## src/rtl/isl_gen_pkg.sv

```systemverilog
// Shared types and constants for the synthetic ISL51002-style stream generator.
package isl_gen_pkg;

  // Test-pattern encodings on pattern_sel.
  typedef enum logic [1:0] {
    PAT_GRAY    = 2'd0,
    PAT_BARS    = 2'd1,
    PAT_CHECKER = 2'd2,
    PAT_RAMP    = 2'd3
  } pattern_e;

  typedef struct packed {
    logic [7:0] r;
    logic [7:0] g;
    logic [7:0] b;
  } rgb_t;

  // Smallest timing the counters are allowed to run with.
  localparam int unsigned HTOTAL_MIN = 16;
  localparam int unsigned VTOTAL_MIN = 4;

  localparam logic [7:0] GRAY_LEVEL = 8'h80;

  // Colour-bar constants, full-scale per channel.
  localparam rgb_t RGB_WHITE   = 24'hFFFFFF;
  localparam rgb_t RGB_YELLOW  = 24'hFFFF00;
  localparam rgb_t RGB_CYAN    = 24'h00FFFF;
  localparam rgb_t RGB_GREEN   = 24'h00FF00;
  localparam rgb_t RGB_MAGENTA = 24'hFF00FF;
  localparam rgb_t RGB_RED     = 24'hFF0000;
  localparam rgb_t RGB_BLUE    = 24'h0000FF;
  localparam rgb_t RGB_BLACK   = 24'h000000;

  // Bar index 0..7 maps to the standard bar order; anything past the 8th bar is black.
  function automatic rgb_t bar_color(input logic [3:0] idx);
    case (idx)
      4'd0:    return RGB_WHITE;
      4'd1:    return RGB_YELLOW;
      4'd2:    return RGB_CYAN;
      4'd3:    return RGB_GREEN;
      4'd4:    return RGB_MAGENTA;
      4'd5:    return RGB_RED;
      4'd6:    return RGB_BLUE;
      default: return RGB_BLACK;
    endcase
  endfunction

endpackage

```

## src/rtl/isl_stream_gen_if.sv

```systemverilog
// Video output bus of the stream generator: pixel data, syncs, DE, field ID, frame marker.
interface isl_stream_gen_if;
  logic [7:0] R_o;
  logic [7:0] G_o;
  logic [7:0] B_o;
  logic       HSYNC_o;
  logic       VSYNC_o;
  logic       DE_o;
  logic       FID_o;
  logic       frame_start_o;

  modport master (
    output R_o, G_o, B_o, HSYNC_o, VSYNC_o, DE_o, FID_o, frame_start_o
  );

  modport slave (
    input R_o, G_o, B_o, HSYNC_o, VSYNC_o, DE_o, FID_o, frame_start_o
  );
endinterface

```

## src/rtl/isl_gen_pattern.sv

```systemverilog
// Test-pattern source: registered active-pixel/line indices and bar tracker,
// plus a combinational lookup giving the pixel for the current counter position.
module isl_gen_pattern
  import isl_gen_pkg::*;
#(
  parameter int H_W = 12,
  parameter int V_W = 11
) (
  input  logic           ISL_PCLK_i,
  input  logic           sys_reset_n,
  input  logic           run_i,
  input  logic           line_end_i,
  input  logic           field_end_i,
  input  logic           h_act_i,
  input  logic           v_act_i,
  input  logic [H_W-1:0] hactive_i,
  input  pattern_e       pattern_sel_i,
  output rgb_t           pix_o
);

  logic [H_W-1:0] x_q, x_d;
  logic [V_W-1:0] y_q, y_d;
  logic [3:0]     bar_idx_q, bar_idx_d;
  logic [H_W-1:0] bar_cnt_q, bar_cnt_d;
  logic [H_W-1:0] bar_w;

  // Bars are hactive/8 wide; counted pixel by pixel so no divider is needed.
  assign bar_w = hactive_i >> 3;

  // Next-state of the pixel/line indices and of the bar tracker.
  always_comb begin
    // NOTE: every signal gets a default before any branch so no latch is inferred.
    x_d       = '0;
    bar_idx_d = '0;
    bar_cnt_d = '0;
    y_d       = y_q;
    if (run_i && h_act_i && !line_end_i) begin
      x_d = x_q + H_W'(1);
      if (bar_cnt_q + H_W'(1) >= bar_w) begin
        bar_cnt_d = '0;
        bar_idx_d = (bar_idx_q == 4'd8) ? 4'd8 : bar_idx_q + 4'd1;
      end else begin
        bar_cnt_d = bar_cnt_q + H_W'(1);
        bar_idx_d = bar_idx_q;
      end
    end
    if (!run_i || field_end_i) begin
      y_d = '0;
    end else if (line_end_i) begin
      y_d = v_act_i ? y_q + V_W'(1) : '0;
    end
  end

  // Index registers advance in lock-step with the timing counters.
  always_ff @(posedge ISL_PCLK_i or negedge sys_reset_n) begin
    // NOTE: state registers use non-blocking assignment so every flop samples pre-edge values.
    if (!sys_reset_n) begin
      x_q       <= '0;
      y_q       <= '0;
      bar_idx_q <= '0;
      bar_cnt_q <= '0;
    end else begin
      x_q       <= x_d;
      y_q       <= y_d;
      bar_idx_q <= bar_idx_d;
      bar_cnt_q <= bar_cnt_d;
    end
  end

  // Pattern lookup from the current indices; DE gating happens in the top.
  always_comb begin
    pix_o = RGB_BLACK;
    case (pattern_sel_i)
      PAT_GRAY:    pix_o = {GRAY_LEVEL, GRAY_LEVEL, GRAY_LEVEL};
      PAT_BARS:    pix_o = (bar_w == '0) ? RGB_BLACK : bar_color(bar_idx_q);
      PAT_CHECKER: pix_o = (x_q[4] ^ y_q[4]) ? RGB_WHITE : RGB_BLACK;
      PAT_RAMP:    pix_o = {x_q[7:0], x_q[7:0], x_q[7:0]};
      default:     pix_o = RGB_BLACK;
    endcase
  end

endmodule

```

## src/rtl/isl_stream_gen.sv

```systemverilog
// Synthetic ISL51002-style digitizer output: programmable H/V timing, sync polarity,
// progressive or interlaced scan and built-in test patterns, all outputs registered.
module isl_stream_gen
  import isl_gen_pkg::*;
#(
  parameter int H_W = 12,
  parameter int V_W = 11
) (
  input  logic           ISL_PCLK_i,
  input  logic           sys_reset_n,
  input  logic           enable,
  input  logic [H_W-1:0] htotal,
  input  logic [H_W-1:0] hactive,
  input  logic [H_W-1:0] hsync_w,
  input  logic [H_W-1:0] hbp,
  input  logic [V_W-1:0] vtotal,
  input  logic [V_W-1:0] vactive,
  input  logic [V_W-1:0] vsync_w,
  input  logic [V_W-1:0] vbp,
  input  logic           interlace,
  input  logic           hs_pol,
  input  logic           vs_pol,
  input  logic [1:0]     pattern_sel,
  isl_stream_gen_if.master vid
);

  // Shadow copy of the configuration, stable for a whole frame.
  logic [H_W-1:0] htotal_q, hactive_q, hsync_w_q, hbp_q;
  logic [V_W-1:0] vtotal_q, vactive_q, vsync_w_q, vbp_q;
  logic           interlace_q, hs_pol_q, vs_pol_q;
  pattern_e       pattern_sel_q;

  logic           enable_q;
  logic [H_W-1:0] h_q, h_d;
  logic [V_W-1:0] v_q, v_d;
  logic           field_q, field_d;

  rgb_t           rgb_q;
  logic           hsync_q, vsync_q, de_q, fid_q, frame_start_q;

  logic           run, latch_cfg;
  logic [H_W-1:0] htot, half_line;
  logic [V_W-1:0] vtot, vlines;
  logic           line_end, field_end, frame_end;
  logic [H_W+1:0] hstart, hend;
  logic [V_W+1:0] vstart, vend;
  logic           h_de, v_de, hs_act, vs_act;
  rgb_t           pix;

  // Enable must be high on two consecutive edges: the first one latches the config.
  assign run       = enable && enable_q;
  assign htot      = (htotal_q < H_W'(HTOTAL_MIN)) ? H_W'(HTOTAL_MIN) : htotal_q;
  assign vtot      = (vtotal_q < V_W'(VTOTAL_MIN)) ? V_W'(VTOTAL_MIN) : vtotal_q;
  assign half_line = htot >> 1;
  // Field 0 takes the odd line of an odd frame.
  assign vlines    = !interlace_q ? vtot
                   : field_q      ? (vtot >> 1)
                   :                (vtot >> 1) + V_W'(vtot[0]);
  assign line_end  = (h_q == htot - H_W'(1));
  assign field_end = line_end && (v_q == vlines - V_W'(1));
  assign frame_end = field_end && (!interlace_q || field_q);
  assign latch_cfg = (enable && !enable_q) || (run && frame_end);

  assign hstart = {2'b00, hsync_w_q} + {2'b00, hbp_q};
  assign hend   = hstart + {2'b00, hactive_q};
  assign vstart = {2'b00, vsync_w_q} + {2'b00, vbp_q};
  assign vend   = vstart + {2'b00, vactive_q};
  // h never reaches htot, so the active window is clipped there automatically.
  assign h_de   = ({2'b00, h_q} >= hstart) && ({2'b00, h_q} < hend);
  assign v_de   = ({2'b00, v_q} >= vstart) && ({2'b00, v_q} < vend);
  assign hs_act = (h_q < hsync_w_q);

  // Field 1 vertical sync spans (0, htot/2) .. (vsync_w, htot/2): the half-line offset.
  always_comb begin
    vs_act = (v_q < vsync_w_q);
    if (field_q) begin
      vs_act = ((v_q != '0) || (h_q >= half_line)) &&
               ((v_q < vsync_w_q) || ((v_q == vsync_w_q) && (h_q < half_line)));
    end
  end

  // Pixel/line/field counter next-state.
  always_comb begin
    h_d     = h_q + H_W'(1);
    v_d     = v_q;
    field_d = field_q;
    if (!run) begin
      h_d     = '0;
      v_d     = '0;
      field_d = 1'b0;
    end else if (line_end) begin
      h_d = '0;
      if (field_end) begin
        v_d     = '0;
        field_d = interlace_q & ~field_q;
      end else begin
        v_d = v_q + V_W'(1);
      end
    end
  end

  // Shadow config capture on enable rise and on the last pixel of every frame.
  always_ff @(posedge ISL_PCLK_i or negedge sys_reset_n) begin
    // NOTE: the shadow registers are reset too, so timing is defined before the first enable.
    if (!sys_reset_n) begin
      htotal_q      <= '0;
      hactive_q     <= '0;
      hsync_w_q     <= '0;
      hbp_q         <= '0;
      vtotal_q      <= '0;
      vactive_q     <= '0;
      vsync_w_q     <= '0;
      vbp_q         <= '0;
      interlace_q   <= 1'b0;
      hs_pol_q      <= 1'b0;
      vs_pol_q      <= 1'b0;
      pattern_sel_q <= PAT_GRAY;
    end else if (latch_cfg) begin
      htotal_q      <= htotal;
      hactive_q     <= hactive;
      hsync_w_q     <= hsync_w;
      hbp_q         <= hbp;
      vtotal_q      <= vtotal;
      vactive_q     <= vactive;
      vsync_w_q     <= vsync_w;
      vbp_q         <= vbp;
      interlace_q   <= interlace;
      hs_pol_q      <= hs_pol;
      vs_pol_q      <= vs_pol;
      pattern_sel_q <= pattern_e'(pattern_sel);
    end
  end

  // Enable history and timing counters.
  always_ff @(posedge ISL_PCLK_i or negedge sys_reset_n) begin
    if (!sys_reset_n) begin
      enable_q <= 1'b0;
      h_q      <= '0;
      v_q      <= '0;
      field_q  <= 1'b0;
    end else begin
      enable_q <= enable;
      h_q      <= h_d;
      v_q      <= v_d;
      field_q  <= field_d;
    end
  end

  isl_gen_pattern #(
    .H_W (H_W),
    .V_W (V_W)
  ) u_pattern (
    .ISL_PCLK_i    (ISL_PCLK_i),
    .sys_reset_n   (sys_reset_n),
    .run_i         (run),
    .line_end_i    (line_end),
    .field_end_i   (field_end),
    .h_act_i       (h_de),
    .v_act_i       (v_de),
    .hactive_i     (hactive_q),
    .pattern_sel_i (pattern_sel_q),
    .pix_o         (pix)
  );

  // Output stage: one register between counter state and the pins for every signal.
  always_ff @(posedge ISL_PCLK_i or negedge sys_reset_n) begin
    if (!sys_reset_n) begin
      rgb_q         <= RGB_BLACK;
      hsync_q       <= 1'b0;
      vsync_q       <= 1'b0;
      de_q          <= 1'b0;
      fid_q         <= 1'b0;
      frame_start_q <= 1'b0;
    end else if (run) begin
      rgb_q         <= (h_de && v_de) ? pix : RGB_BLACK;
      hsync_q       <= hs_act ? hs_pol_q : ~hs_pol_q;
      vsync_q       <= vs_act ? vs_pol_q : ~vs_pol_q;
      de_q          <= h_de && v_de;
      fid_q         <= field_q;
      frame_start_q <= (h_q == '0) && (v_q == '0) && !field_q;
    end else begin
      // Idle: syncs follow the live polarity inputs so the line sits inactive.
      rgb_q         <= RGB_BLACK;
      hsync_q       <= ~hs_pol;
      vsync_q       <= ~vs_pol;
      de_q          <= 1'b0;
      fid_q         <= 1'b0;
      frame_start_q <= 1'b0;
    end
  end

  assign vid.R_o           = rgb_q.r;
  assign vid.G_o           = rgb_q.g;
  assign vid.B_o           = rgb_q.b;
  assign vid.HSYNC_o       = hsync_q;
  assign vid.VSYNC_o       = vsync_q;
  assign vid.DE_o          = de_q;
  assign vid.FID_o         = fid_q;
  assign vid.frame_start_o = frame_start_q;

endmodule

```

## src/flat_wrapper.sv

```systemverilog
// flat-port wrapper written by rule: the top's interface ports become plain ports
module isl_stream_gen_flat import isl_gen_pkg::*;
#(
  parameter int H_W = 12,
  parameter int V_W = 11
)
  (ISL_PCLK_i, sys_reset_n, enable, htotal, hactive, hsync_w, hbp, vtotal, vactive, vsync_w, vbp, interlace, hs_pol, vs_pol, pattern_sel, vid_R_o, vid_G_o, vid_B_o, vid_HSYNC_o, vid_VSYNC_o, vid_DE_o, vid_FID_o, vid_frame_start_o);
  isl_stream_gen_if vid_i ();
  input  logic ISL_PCLK_i;
  input  logic sys_reset_n;
  input  logic enable;
  input  logic [H_W-1:0] htotal;
  input  logic [H_W-1:0] hactive;
  input  logic [H_W-1:0] hsync_w;
  input  logic [H_W-1:0] hbp;
  input  logic [V_W-1:0] vtotal;
  input  logic [V_W-1:0] vactive;
  input  logic [V_W-1:0] vsync_w;
  input  logic [V_W-1:0] vbp;
  input  logic interlace;
  input  logic hs_pol;
  input  logic vs_pol;
  input  logic [1:0] pattern_sel;
  output wire logic [$bits(vid_i.R_o)-1:0] vid_R_o;
  output wire logic [$bits(vid_i.G_o)-1:0] vid_G_o;
  output wire logic [$bits(vid_i.B_o)-1:0] vid_B_o;
  output wire logic [$bits(vid_i.HSYNC_o)-1:0] vid_HSYNC_o;
  output wire logic [$bits(vid_i.VSYNC_o)-1:0] vid_VSYNC_o;
  output wire logic [$bits(vid_i.DE_o)-1:0] vid_DE_o;
  output wire logic [$bits(vid_i.FID_o)-1:0] vid_FID_o;
  output wire logic [$bits(vid_i.frame_start_o)-1:0] vid_frame_start_o;
  assign vid_R_o = vid_i.R_o;
  assign vid_G_o = vid_i.G_o;
  assign vid_B_o = vid_i.B_o;
  assign vid_HSYNC_o = vid_i.HSYNC_o;
  assign vid_VSYNC_o = vid_i.VSYNC_o;
  assign vid_DE_o = vid_i.DE_o;
  assign vid_FID_o = vid_i.FID_o;
  assign vid_frame_start_o = vid_i.frame_start_o;
  isl_stream_gen #(.H_W(H_W), .V_W(V_W)) u_core (.ISL_PCLK_i(ISL_PCLK_i), .sys_reset_n(sys_reset_n), .enable(enable), .htotal(htotal), .hactive(hactive), .hsync_w(hsync_w), .hbp(hbp), .vtotal(vtotal), .vactive(vactive), .vsync_w(vsync_w), .vbp(vbp), .interlace(interlace), .hs_pol(hs_pol), .vs_pol(vs_pol), .pattern_sel(pattern_sel), .vid(vid_i));
endmodule
```

## config.mk

```make
export PLATFORM = asap7
export DESIGN_NAME = isl_stream_gen_flat
export DESIGN_NICKNAME = d
export VERILOG_FILES = /design/src/rtl/isl_gen_pkg.sv /design/src/rtl/isl_stream_gen_if.sv /design/src/rtl/isl_gen_pattern.sv /design/src/rtl/isl_stream_gen.sv /design/src/flat_wrapper.sv
export SDC_FILE = /design/constraint.sdc
export NUM_CORES = 1
export LEC_CHECK = 0
export BUFFER_PORTS_ARGS = -buffer_cell BUFx4_ASAP7_75t_R
export CAP_MARGIN = 25
export CORE_MARGIN = 1
export CORE_UTILIZATION = 34
export CORNER = TC
export CTS_BUF_LIST = BUFx8_ASAP7_75t_R
export CTS_CLUSTER_DIAMETER = 8
export DETAILED_ROUTE_END_ITERATION = 12
export PLACE_DENSITY = 0.52
export SKIP_CTS_REPAIR_TIMING = 1
export SYNTH_ARGS = -nofsm -noshare
export SYNTH_HDL_FRONTEND = slang
export SYNTH_HIERARCHICAL = 1
export SYNTH_MINIMUM_KEEP_SIZE = 0
export SYNTH_SLANG_ARGS = --single-unit
```

## constraint.sdc

```tcl
# times in ps, capacitances in fF
create_clock -name ISL_PCLK_i -period 1016 [get_ports ISL_PCLK_i]
set_clock_uncertainty 10 [all_clocks]
set_input_delay 254 -clock ISL_PCLK_i [delete_from_list [all_inputs] [get_ports ISL_PCLK_i]]
set_output_delay 254 -clock ISL_PCLK_i [all_outputs]
set_load 0.5 [all_outputs]
```

==> results.json, run 1 <==
{
  "fin_crit_sh_pct": 91.37,
  "utilization_pct": 37.36,
  "core_area_um2": 718.8,
  "io_pins": 129,
  "antenna_left": 0,
  "grt_max_degree": 117,
  "port_buffers": 128,
  "syn_inst": 1948,
  "clock-sinks": 177,
  "finalMaxSlewViolations": 0,
  "final-hold-violation-count": 0,
  "status": "finished clean",
  "h-tree-depth": 4,
  "antenna_cells": 0,
  "min_path_type": "reg -> reg",
  "wl_per_cell_um": 2.766,
  "endpoint_kind": "register",
  "hpwl_mm": 4.500,
  "worst-setup-path-type": "reg -> reg",
  "fp.dieW_um": 28.95,
  "gr-total-overflow": 0,
  "grt_pass1_wl_mm": 9.886,
  "startpoint_type": "register",
  "placed_cells": 2340,
  "drt-initial-drc-count": 519,
  "tns_ps": 0,
  "drt_pass1_iterations": 4,
  "drt-total-wl_mm": 6.564,
  "avgViaCountPerCell": 8.369,
  "r2r_slack_ps": 88,
  "die_y_um": 28.95,
  "min_period_ps": 928.3,
  "timing.fmax_mhz": 1077,
  "cp_slowest_cell": "FAx1",
  "root_buffer": "BUFx8",
  "p_comb_share_pct": 59.0,
  "path_max_fanout": 16,
  "first_global_vias": 17690,
  "start_util_pct": 34.36,
  "tritoncts": "built",
  "min_from": "u_core/u_pattern/y_q[2]$_DFFE_PN0P_",
  "clk_pin_slew_ps": 24,
  "cellPowerDensity_mw_per_mm2": 3537,
  "syn-cell-area_um2": 247.0,
  "p_seq_share_pct": 24.0,
  "rsz0062_at_grt": "false",
  "seq_area_um2": 67.10,
  "fin_nets": 2221,
  "num_vias": 19860,
  "stdcell_count": 2373,
  "relSlewSlack_pct": 1.099,
  "multi_input_area_um2": 155.8,
  "setup_viol": 0,
  "crit_arrival_ps": 969,
  "gp_congestion": 0.5797,
  "tightestPinTransition_ps": 316.5,
  "crit_required_ps": 1057,
  "min_to": "u_core/u_pattern/y_q[2]$_DFFE_PN0P_",
  "ctsLongestPathBuffers": 2,
  "numCtsBuffers": 17,
  "rows": 99,
  "maxCapViolCount": 0,
  "clockPowerShare_pct": 17.0,
  "n_fill_cell": 3563,
  "clk_latency_ps": 76,
  "switching_share_pct": 43.63,
  "drive_above_1_share_pct": 31.11,
  "gr-usage-all-layers_pct": 9.304,
  "min_path_cells": 2,
  "r2r-start": "u_core/hsync_w_q[1]$_DFFE_PN0P_",
  "drcViolationCount": 0,
  "max_stage_delay_ps": 101,
  "ys_warn_count": 34,
  "p_leak_nw": 187.7,
  "peakVddDrop_mv": 1.056,
  "power.switching_w": 0.0004145,
  "dieArea_um2": 838.1,
  "avgSynthCellArea_um2": 0.1268,
  "crit_chain": "INVx1 > FAx1 > MAJx2 > INVx1 > FAx1 > INVx1 > MAJx2 > MAJx2 > OR3x1 > AO31x2 > MAJx2 > AOI21x1 > FAx1 > AOI21x1 > OA21x2 > NAND2x1 > AO21x1 > AO221x1 > AND2x2 > AND3x1 > AND2x2 > NAND2x2 > AO33x2",
  "area_delta_synth_final_pct": 8.744,
  "reg2reg_depth": 23,
  "intPower_w": 0.0005353,
  "timing.rr.end": "u_core/u_pattern/bar_idx_q[0]$_DFFE_PN0P_",
  "crit_top_cell": "MAJx2"
}
## metal layers
layer  vias to the layer above  GRT usage, %  routed length, um
M1                        7158             -                  -
M4                          91         2.279                520
M2                       11500         23.08               2761
M5                           2         1.717                120
M6                           2             0                  0
M7                           -             0                  1
M3                        1108         18.29               3161
## worst max path at each step
stage                                     from                                   endpoint  slack, ps
2_1_floorplan  u_core/hsync_w_q[0]$_DFFE_PN0P_  u_core/u_pattern/bar_idx_q[0]$_DFFE_PN0P_        198
3_3_place_gp   u_core/hsync_w_q[0]$_DFFE_PN0P_  u_core/u_pattern/bar_idx_q[0]$_DFFE_PN0P_        113
3_5_place_dp   u_core/hsync_w_q[1]$_DFFE_PN0P_  u_core/u_pattern/bar_idx_q[0]$_DFFE_PN0P_         97
4_1_cts        u_core/hsync_w_q[1]$_DFFE_PN0P_  u_core/u_pattern/bar_idx_q[0]$_DFFE_PN0P_         94
5_1_grt        u_core/hsync_w_q[0]$_DFFE_PN0P_  u_core/u_pattern/bar_idx_q[0]$_DFFE_PN0P_         49
6_report       u_core/hsync_w_q[1]$_DFFE_PN0P_  u_core/u_pattern/bar_idx_q[0]$_DFFE_PN0P_         88
## metrics by stage
stage / total power (W) / setup WS (ps) / instance area, um^2 / hold WS, ps
global route: 0.0009869 / 48.90 / 268.5 / 65.14
floorplan: 0.0007302 / 198.2 / 254.6 / 57.94
finish: 0.0009499 / 87.65 / 268.5 / 61.37
detailed placement: 0.0007891 / 97.01 / 262.8 / 61.73
global placement: 0.0007836 / 113.0 / 262.8 / 60.15
CTS: 0.0009502 / 93.92 / 268.1 / 61.56
## cells in the final DEF, fill, tap and decap left out, types with 10 or more instances in the layout
cell,n
OA21x2,47
XNOR2x2,95
BUFx8,18
OR3x1,53
TIEHIx1,177
BUFx4,127
AOI211x1,86
NAND2x1,85
MAJx2,54
INVx1,232
OAI22x1,13
DFFASRHQNx1,177
AND4x1,110
OA222x2,22
AO32x1,92
AO221x1,13
OAI21x1,32
BUFx3,14
XOR2x2,35
AND5x1,10
AND2x2,139
OR4x1,32
NOR2x1,28
AOI21x1,19
AND3x1,87
AO21x1,167
OA211x2,35
OR2x2,28
## state kept, by name, summed over array words and instances, names as in the netlist, 4 cells and up
register / cells
u_core/vactive_q: 11
u_core/u_pattern/bar_idx_q: 4
u_core/vid.G_o: 8
u_core/htotal_q: 12
u_core/hsync_w_q: 12
u_core/vid.R_o: 8
u_core/vsync_w_q: 11
u_core/u_pattern/y_q: 5
u_core/vid.B_o: 8
u_core/vtotal_q: 11
u_core/v_q: 11
u_core/hactive_q: 12
u_core/vbp_q: 11
u_core/u_pattern/bar_cnt_q: 9
u_core/u_pattern/x_q: 8
u_core/h_q: 12
u_core/hbp_q: 12
## power by group through the flow
| stage | clock (W) | sequential [W] | combinational (W) |
|---|---|---|---|
| 2_1_floorplan | 0 | 0.000198 | 0.000532 |
| 3_3_place_gp | 0 | 0.000231 | 0.000552 |
| 3_5_place_dp | 0 | 0.000232 | 0.000557 |
| 4_1_cts | 0.000164 | 0.000228 | 0.000559 |
| 5_1_grt | 0.000170 | 0.000232 | 0.000585 |
| 6_report | 0.000161 | 0.000228 | 0.000560 |
## layout make-up
cell class	count	share of cell area, %
multi-input combinational	1359	58.02
tap	248	2.693
inverter	235	3.855
clock inverter	14	0.7927
tie	177	2.883
clock buffer	18	1.173
sequential	177	24.99
timing repair buffer	145	5.597
## worst max-delay path, delay by kind of cell, from the launching register on
kind,cells,cell delay (ps)
AO/OA/AOI/OAI,7,188
adder cells (fa/ha/maj),7,359
flip-flops,1,86
AND/OR/NAND/NOR,6,189
buffers and inverters,3,65
Power figures use the tool's default switching activity.
==> inputs of run 2 (changes only) <==
--- a/config.mk
+++ b/config.mk
@@ -13,7 +13,7 @@
 export CTS_BUF_LIST = BUFx8_ASAP7_75t_R
 export CTS_CLUSTER_DIAMETER = 8
 export DETAILED_ROUTE_END_ITERATION = 12
-export PLACE_DENSITY = 0.52
+export PLACE_DENSITY = 0.55
 export SKIP_CTS_REPAIR_TIMING = 1
 export SYNTH_ARGS = -nofsm -noshare
 export SYNTH_HDL_FRONTEND = slang
==> run 2 against run 1 <==
  * Worst hold slack improved by 1.7 ps
  * Highest routed layer is now M5
  * Register-to-register slack improved by 38 ps
  * Die area unchanged
  * Power decreased by 1.1%
  * Non-clock buffer count decreased by 3
  * First-iteration DRC count decreased by 10%
  * Utilization decreased by 0.10 points
  * Global-route usage decreased by 0.15 points
==> results.json, run 2 (synthesized netlist as in run 1, its figures left out) <==
{
  "path_max_fanout": 16,
  "rsz0062_at_grt": "false",
  "cp_slowest_cell": "DFFASRHQNx1",
  "fin_crit_sh_pct": 87.65,
  "drt_pass1_iterations": 4,
  "gr-total-overflow": 0,
  "status": "finished clean",
  "gr-usage-all-layers_pct": 9.150,
  "root_buffer": "BUFx8",
  "die_y_um": 28.95,
  "setup_viol": 0,
  "endpoint_kind": "register",
  "worst-setup-path-type": "reg -> reg",
  "min_from": "u_core/u_pattern/y_q[2]$_DFFE_PN0P_",
  "clock-sinks": 177,
  "min_period_ps": 890.5,
  "min_to": "u_core/u_pattern/y_q[2]$_DFFE_PN0P_",
  "p_leak_nw": 186.8,
  "num_vias": 19750,
  "ctsLongestPathBuffers": 2,
  "final_common_cell": "INVx1",
  "utilization_pct": 37.26,
  "core_area_um2": 718.8,
  "crit_arrival_ps": 931,
  "peakVddDrop_mv": 1.334,
  "clockPowerShare_pct": 16.1,
  "hpwl_mm": 4.505,
  "rows": 99,
  "numCtsBuffers": 17,
  "startpoint_type": "register",
  "dieArea_um2": 838.1,
  "tns_ps": 0,
  "most-common-layout-cells": "INVx1 (233), DFFASRHQNx1 (177), TIEHIx1 (177)",
  "antenna_cells": 0,
  "p_seq_share_pct": 24.3,
  "timing.rr.end": "u_core/u_pattern/bar_idx_q[0]$_DFFE_PN0P_",
  "p_comb_share_pct": 59.6,
  "crit_required_ps": 1056,
  "io_pins": 129,
  "clk_pin_slew_ps": 21,
  "maxCapViolCount": 0,
  "fp.dieW_um": 28.95,
  "clk_latency_ps": 72,
  "area_delta_synth_final_pct": 8.448,
  "final-hold-violation-count": 0,
  "gp_congestion": 0.5760,
  "min_path_cells": 2,
  "tritoncts": "built",
  "h-tree-depth": 4,
  "drt-initial-drc-count": 466,
  "holdWs_ps": 63.07,
  "port_buffers": 128,
  "switching_share_pct": 43.49,
  "r2r_slack_ps": 125,
  "grt_pass1_wl_mm": 9.752,
  "r2r-start": "u_core/hsync_w_q[1]$_DFFE_PN0P_",
  "antenna_left": 0,
  "finalMaxSlewViolations": 0,
  "drcViolationCount": 0,
  "max_stage_delay_ps": 86,
  "wl_per_cell_um": 2.741,
  "reg2reg_depth": 23,
  "avgViaCountPerCell": 8.332,
  "tightestPinTransition_ps": 262.4,
  "grt_max_degree": 148,
  "drt-total-wl_mm": 6.495,
  "start_util_pct": 34.36,
  "first_global_vias": 17720,
  "min_path_type": "reg -> reg",
  "timing.fmax_mhz": 1123,
  "power.switching_w": 0.0004086,
  "intPower_w": 0.0005308,
  "crit_chain": "INVx1 > FAx1 > XOR2x2 > XNOR2x2 > FAx1 > INVx1 > MAJx2 > MAJx2 > OR3x1 > AO31x2 > MAJx2 > AOI21x1 > FAx1 > AOI21x1 > OA21x2 > NAND2x1 > AO21x1 > AO221x1 > AND2x2 > AND3x1 > AND2x2 > NAND2x2 > AO33x2",
  "relSlewSlack_pct": 18.01,
  "drive_above_1_share_pct": 30.96,
  "fin_nets": 2218,
  "cellPowerDensity_mw_per_mm2": 3508
}
## run 2: cell types whose count changed in the layout (fill, tap and decap cells not counted), sizes merged
| cell | previous run | this run |
|---|---|---|
| BUF | 163 | 159 |
| INV | 246 | 247 |
## run 2: cell type report
cell class | instances | area (um^2)
well taps | 248 | 7.232
multi-input cells | 1359 | 155.8
tie cells | 177 | 7.742
repair buffers | 142 | 14.65
clock inverters | 15 | 1.954
clock buffers | 17 | 2.974
inverters | 235 | 10.35
flip-flops and latches | 177 | 67.10
fillers | 3556 | 451.0
## run 2: through the flow
stage	setup WS [ps]	instances	instance area [um^2]	power (W)
finish	125.5	2370	267.8	0.0009396
global route	84.69	2370	267.8	0.0009750
CTS	127.5	2370	267.8	0.0009403
detailed placement	133.1	2338	262.9	0.0007889
global placement	145.0	2338	262.9	0.0007823
floorplan	198.2	2123	254.6	0.0007302
## run 2: worst max-delay path by stage
stage / slack [ps] / to / depth (start not counted) / start
after CTS: 127 / u_core/u_pattern/bar_idx_q[0]$_DFFE_PN0P_ / 23 / u_core/hsync_w_q[1]$_DFFE_PN0P_
after floorplan: 198 / u_core/u_pattern/bar_idx_q[0]$_DFFE_PN0P_ / 24 / u_core/hsync_w_q[0]$_DFFE_PN0P_
final: 125 / u_core/u_pattern/bar_idx_q[0]$_DFFE_PN0P_ / 23 / u_core/hsync_w_q[1]$_DFFE_PN0P_
after global routing: 85 / u_core/u_pattern/bar_idx_q[0]$_DFFE_PN0P_ / 24 / u_core/hsync_w_q[0]$_DFFE_PN0P_
after global placement: 145 / u_core/u_pattern/bar_idx_q[0]$_DFFE_PN0P_ / 24 / u_core/hsync_w_q[1]$_DFFE_PN0P_
after detailed placement: 133 / u_core/u_pattern/bar_idx_q[0]$_DFFE_PN0P_ / 23 / u_core/hsync_w_q[1]$_DFFE_PN0P_
## run 2: power groups by stage
stage / registers (W) / clock network [W] / logic [W]
2_1_floorplan: 0.000198 / 0 / 0.000532
3_3_place_gp: 0.000231 / 0 / 0.000551
5_1_grt: 0.000232 / 0.000160 / 0.000584
6_report: 0.000228 / 0.000151 / 0.000560
3_5_place_dp: 0.000232 / 0 / 0.000557
4_1_cts: 0.000228 / 0.000154 / 0.000558
## run 2: per-layer routing
metal / track usage (%) / part of all wire, % / routed length (um)
M3: 18.24 / 49 / 3166
M2: 22.50 / 42 / 2699
M6: 0 / 0 / 0
M5: 1.392 / 1.4 / 91
M7: 0 / 0 / 0
M4: 2.404 / 8.3 / 538
## run 2: critical path, delay by kind of cell, from the launching register on
| kind | cells | cell delay (ps) |
|---|---|---|
| adder cells (fa/ha/maj) | 6 | 251 |
| AND/OR/NAND/NOR | 6 | 189 |
| AO/OA/AOI/OAI | 7 | 186 |
| XOR/XNOR | 2 | 86 |
| flip-flops | 1 | 86 |
| buffers and inverters | 2 | 55 |
==> inputs of run 3 (changes only) <==
--- a/config.mk
+++ b/config.mk
@@ -7,6 +7,7 @@
 export LEC_CHECK = 0
 export BUFFER_PORTS_ARGS = -buffer_cell BUFx4_ASAP7_75t_R
 export CAP_MARGIN = 25
+export CORE_ASPECT_RATIO = 1.1
 export CORE_MARGIN = 1
 export CORE_UTILIZATION = 34
 export CORNER = TC
==> constraint.sdc (replaced) <==
# times in ps, capacitances in fF
create_clock -name ISL_PCLK_i -period 1080 [get_ports ISL_PCLK_i]
set_clock_uncertainty 10 [all_clocks]
set_input_delay 270 -clock ISL_PCLK_i [delete_from_list [all_inputs] [get_ports ISL_PCLK_i]]
set_output_delay 270 -clock ISL_PCLK_i [all_outputs]
set_load 0.5 [all_outputs]
==> run 3 against run 2 <==
  * Flip-flop and latch count unchanged
  * Cell count up 0.55%
  * Utilization is 0.078 points higher
  * Worst setup slack better by 28 ps
  * Maximum frequency fell by 3.9%
  * Routed wire length decreased by 2.9%
  * Critical path type unchanged
  * Largest cell class unchanged
==> results.json, run 3 (synthesized netlist as in run 1, its figures left out) <==
{
  "first_global_vias": 17590,
  "fin_crit_sh_pct": 85.80,
  "power.switching_w": 0.0003881,
  "finalMaxSlewViolations": 0,
  "ctsLongestPathBuffers": 2,
  "routed-wl-m4_um": 453,
  "rsz0062_at_grt": "false",
  "clockPowerShare_pct": 17.2,
  "drcViolationCount": 0,
  "startpoint_type": "register",
  "crit_top_cell": "MAJx2",
  "crit_required_ps": 1122,
  "start_util_pct": 34.29,
  "p_seq_share_pct": 24.0,
  "path_max_fanout": 16,
  "peakVddDrop_mv": 0.9431,
  "final_common_cell": "INVx1",
  "min_period_ps": 926.7,
  "tritoncts": "built",
  "port_buffers": 128,
  "most-common-layout-cells": "INVx1 (233), DFFASRHQNx1 (177), TIEHIx1 (177)",
  "tns_ps": 0,
  "num_vias": 19700,
  "numCtsBuffers": 17,
  "wl_per_cell_um": 2.647,
  "dieArea_um2": 838.2,
  "m2_length_mm": 2.520,
  "final-hold-violation-count": 0,
  "cellPowerDensity_mw_per_mm2": 3310,
  "dp_slack_ps": 159.3,
  "endpoint_kind": "register",
  "crit_arrival_ps": 969,
  "wl_m3_mm": 3.227,
  "drt-initial-drc-count": 524,
  "clk_latency_ps": 72,
  "area_delta_synth_final_pct": 8.891,
  "cp_slowest_cell": "FAx1",
  "io_pins": 129,
  "gr-usage-all-layers_pct": 8.874,
  "tightestPinTransition_ps": 247.9,
  "p_leak_nw": 187.4,
  "h-tree-depth": 4,
  "drive_above_1_share_pct": 30.96,
  "p_comb_share_pct": 58.8,
  "timing.fmax_mhz": 1079,
  "setup_viol": 0,
  "core_area_um2": 720.3,
  "antenna_cells": 0,
  "die_y_um": 30.27,
  "worst-setup-path-type": "reg -> reg",
  "switching_share_pct": 43.60,
  "drt_pass1_iterations": 4,
  "fp.dieW_um": 27.70,
  "maxCapViolCount": 0,
  "status": "finished clean",
  "avgViaCountPerCell": 8.268,
  "crit_chain": "INVx1 > FAx1 > MAJx2 > INVx1 > FAx1 > INVx1 > MAJx2 > MAJx2 > OR3x1 > AO31x2 > MAJx2 > AOI21x1 > FAx1 > AOI21x1 > OA21x2 > NAND2x1 > AO21x1 > AO221x1 > AND2x2 > AND3x1 > AND2x2 > NAND2x2 > AO33x2",
  "gr-total-overflow": 0,
  "n_fill_cell": 3633,
  "gp_congestion": 0.5748,
  "rows": 104,
  "root_buffer": "BUFx8",
  "min_path_cells": 2,
  "intPower_w": 0.0005017,
  "clk_pin_slew_ps": 21,
  "grt_pass1_wl_mm": 9.567,
  "clock-sinks": 177,
  "relSlewSlack_pct": 22.54,
  "grt_max_degree": 96,
  "drt-total-wl_mm": 6.307,
  "reg2reg_depth": 23,
  "hpwl_mm": 4.430,
  "min_path_type": "reg -> reg",
  "fin_ws_ps": 153.4,
  "fin_nets": 2218,
  "max_stage_delay_ps": 102,
  "antenna_left": 0
}
## run 3: cell types whose count changed in the layout (fill, tap and decap cells not counted), moves of 2 or more
cell	previous run	this run
INVx4	4	1
CKINVDCx10	0	2
INVx2	4	2
INVx6	1	3
INVx8	0	2
## run 3: power groups by stage
stage	clock [W]	combinational, W	sequential [W]
after global placement	0	0.000515	0.000217
after detailed placement	0	0.000520	0.000217
final	0.000153	0.000523	0.000214
after floorplan	0	0.000500	0.000187
after global routing	0.000161	0.000546	0.000217
after CTS	0.000155	0.000521	0.000214
## run 3: routing by layer
metal | part of all wire, % | GRT usage [%]
M2 | 40 | 20.98
M3 | 51 | 18.54
M4 | 7.2 | 1.761
M5 | 1.7 | 1.730
M6 | 0 | 0
M7 | 0 | 0
## run 3: per-stage QoR
stage / hold WS (ps) / area, um^2 / std cells / power, W / utilization (%)
3_5_place_dp: 61.99 / 263.2 / 2351 / 0.0007375 / 36.54
6_report: 61.60 / 268.9 / 2383 / 0.0008900 / 37.34
3_3_place_gp: 60.36 / 263.2 / 2351 / 0.0007316 / 36.54
5_1_grt: 63.81 / 268.9 / 2383 / 0.0009242 / 37.34
2_1_floorplan: 57.94 / 254.6 / 2123 / 0.0006869 / -
4_1_cts: 61.51 / 268.9 / 2383 / 0.0008895 / 37.34
## run 3: critical path: cells and delay by family (launching register included)
kind | cells | cell delay (ps)
AO/OA/AOI/OAI | 7 | 190
adder cells (fa/ha/maj) | 7 | 360
buffers and inverters | 3 | 65
flip-flops | 1 | 86
AND/OR/NAND/NOR | 6 | 189
## run 3: final cells by class
class / count / area [um^2] / share of cell area (%)
Clock inverter: 15 / 2.726 / 1.014
Tie cell: 177 / 7.742 / 2.879
Multi-Input combinational cell: 1359 / 155.8 / 57.94
Inverter: 235 / 10.35 / 3.849
Timing Repair Buffer: 142 / 14.59 / 5.427
Sequential cell: 177 / 67.10 / 24.95
Clock buffer: 17 / 2.974 / 1.106
Tap cell: 261 / 7.611 / 2.830
## run 3: final timing paths
kind	from	endpoint	slack (ps)
min in group asynchronous	sys_reset_n	u_core/vsync_w_q[0]$_DFFE_PN0P_	192
max in group asynchronous	sys_reset_n	u_core/hactive_q[5]$_DFFE_PN0P_	730
worst min register to register	u_core/u_pattern/y_q[2]$_DFFE_PN0P_	u_core/u_pattern/y_q[2]$_DFFE_PN0P_	62
worst max-delay path	u_core/hsync_w_q[1]$_DFFE_PN0P_	u_core/u_pattern/bar_idx_q[0]$_DFFE_PN0P_	153
worst min-delay path	u_core/u_pattern/y_q[2]$_DFFE_PN0P_	u_core/u_pattern/y_q[2]$_DFFE_PN0P_	62
worst max register to register	u_core/hsync_w_q[1]$_DFFE_PN0P_	u_core/u_pattern/bar_idx_q[0]$_DFFE_PN0P_	153
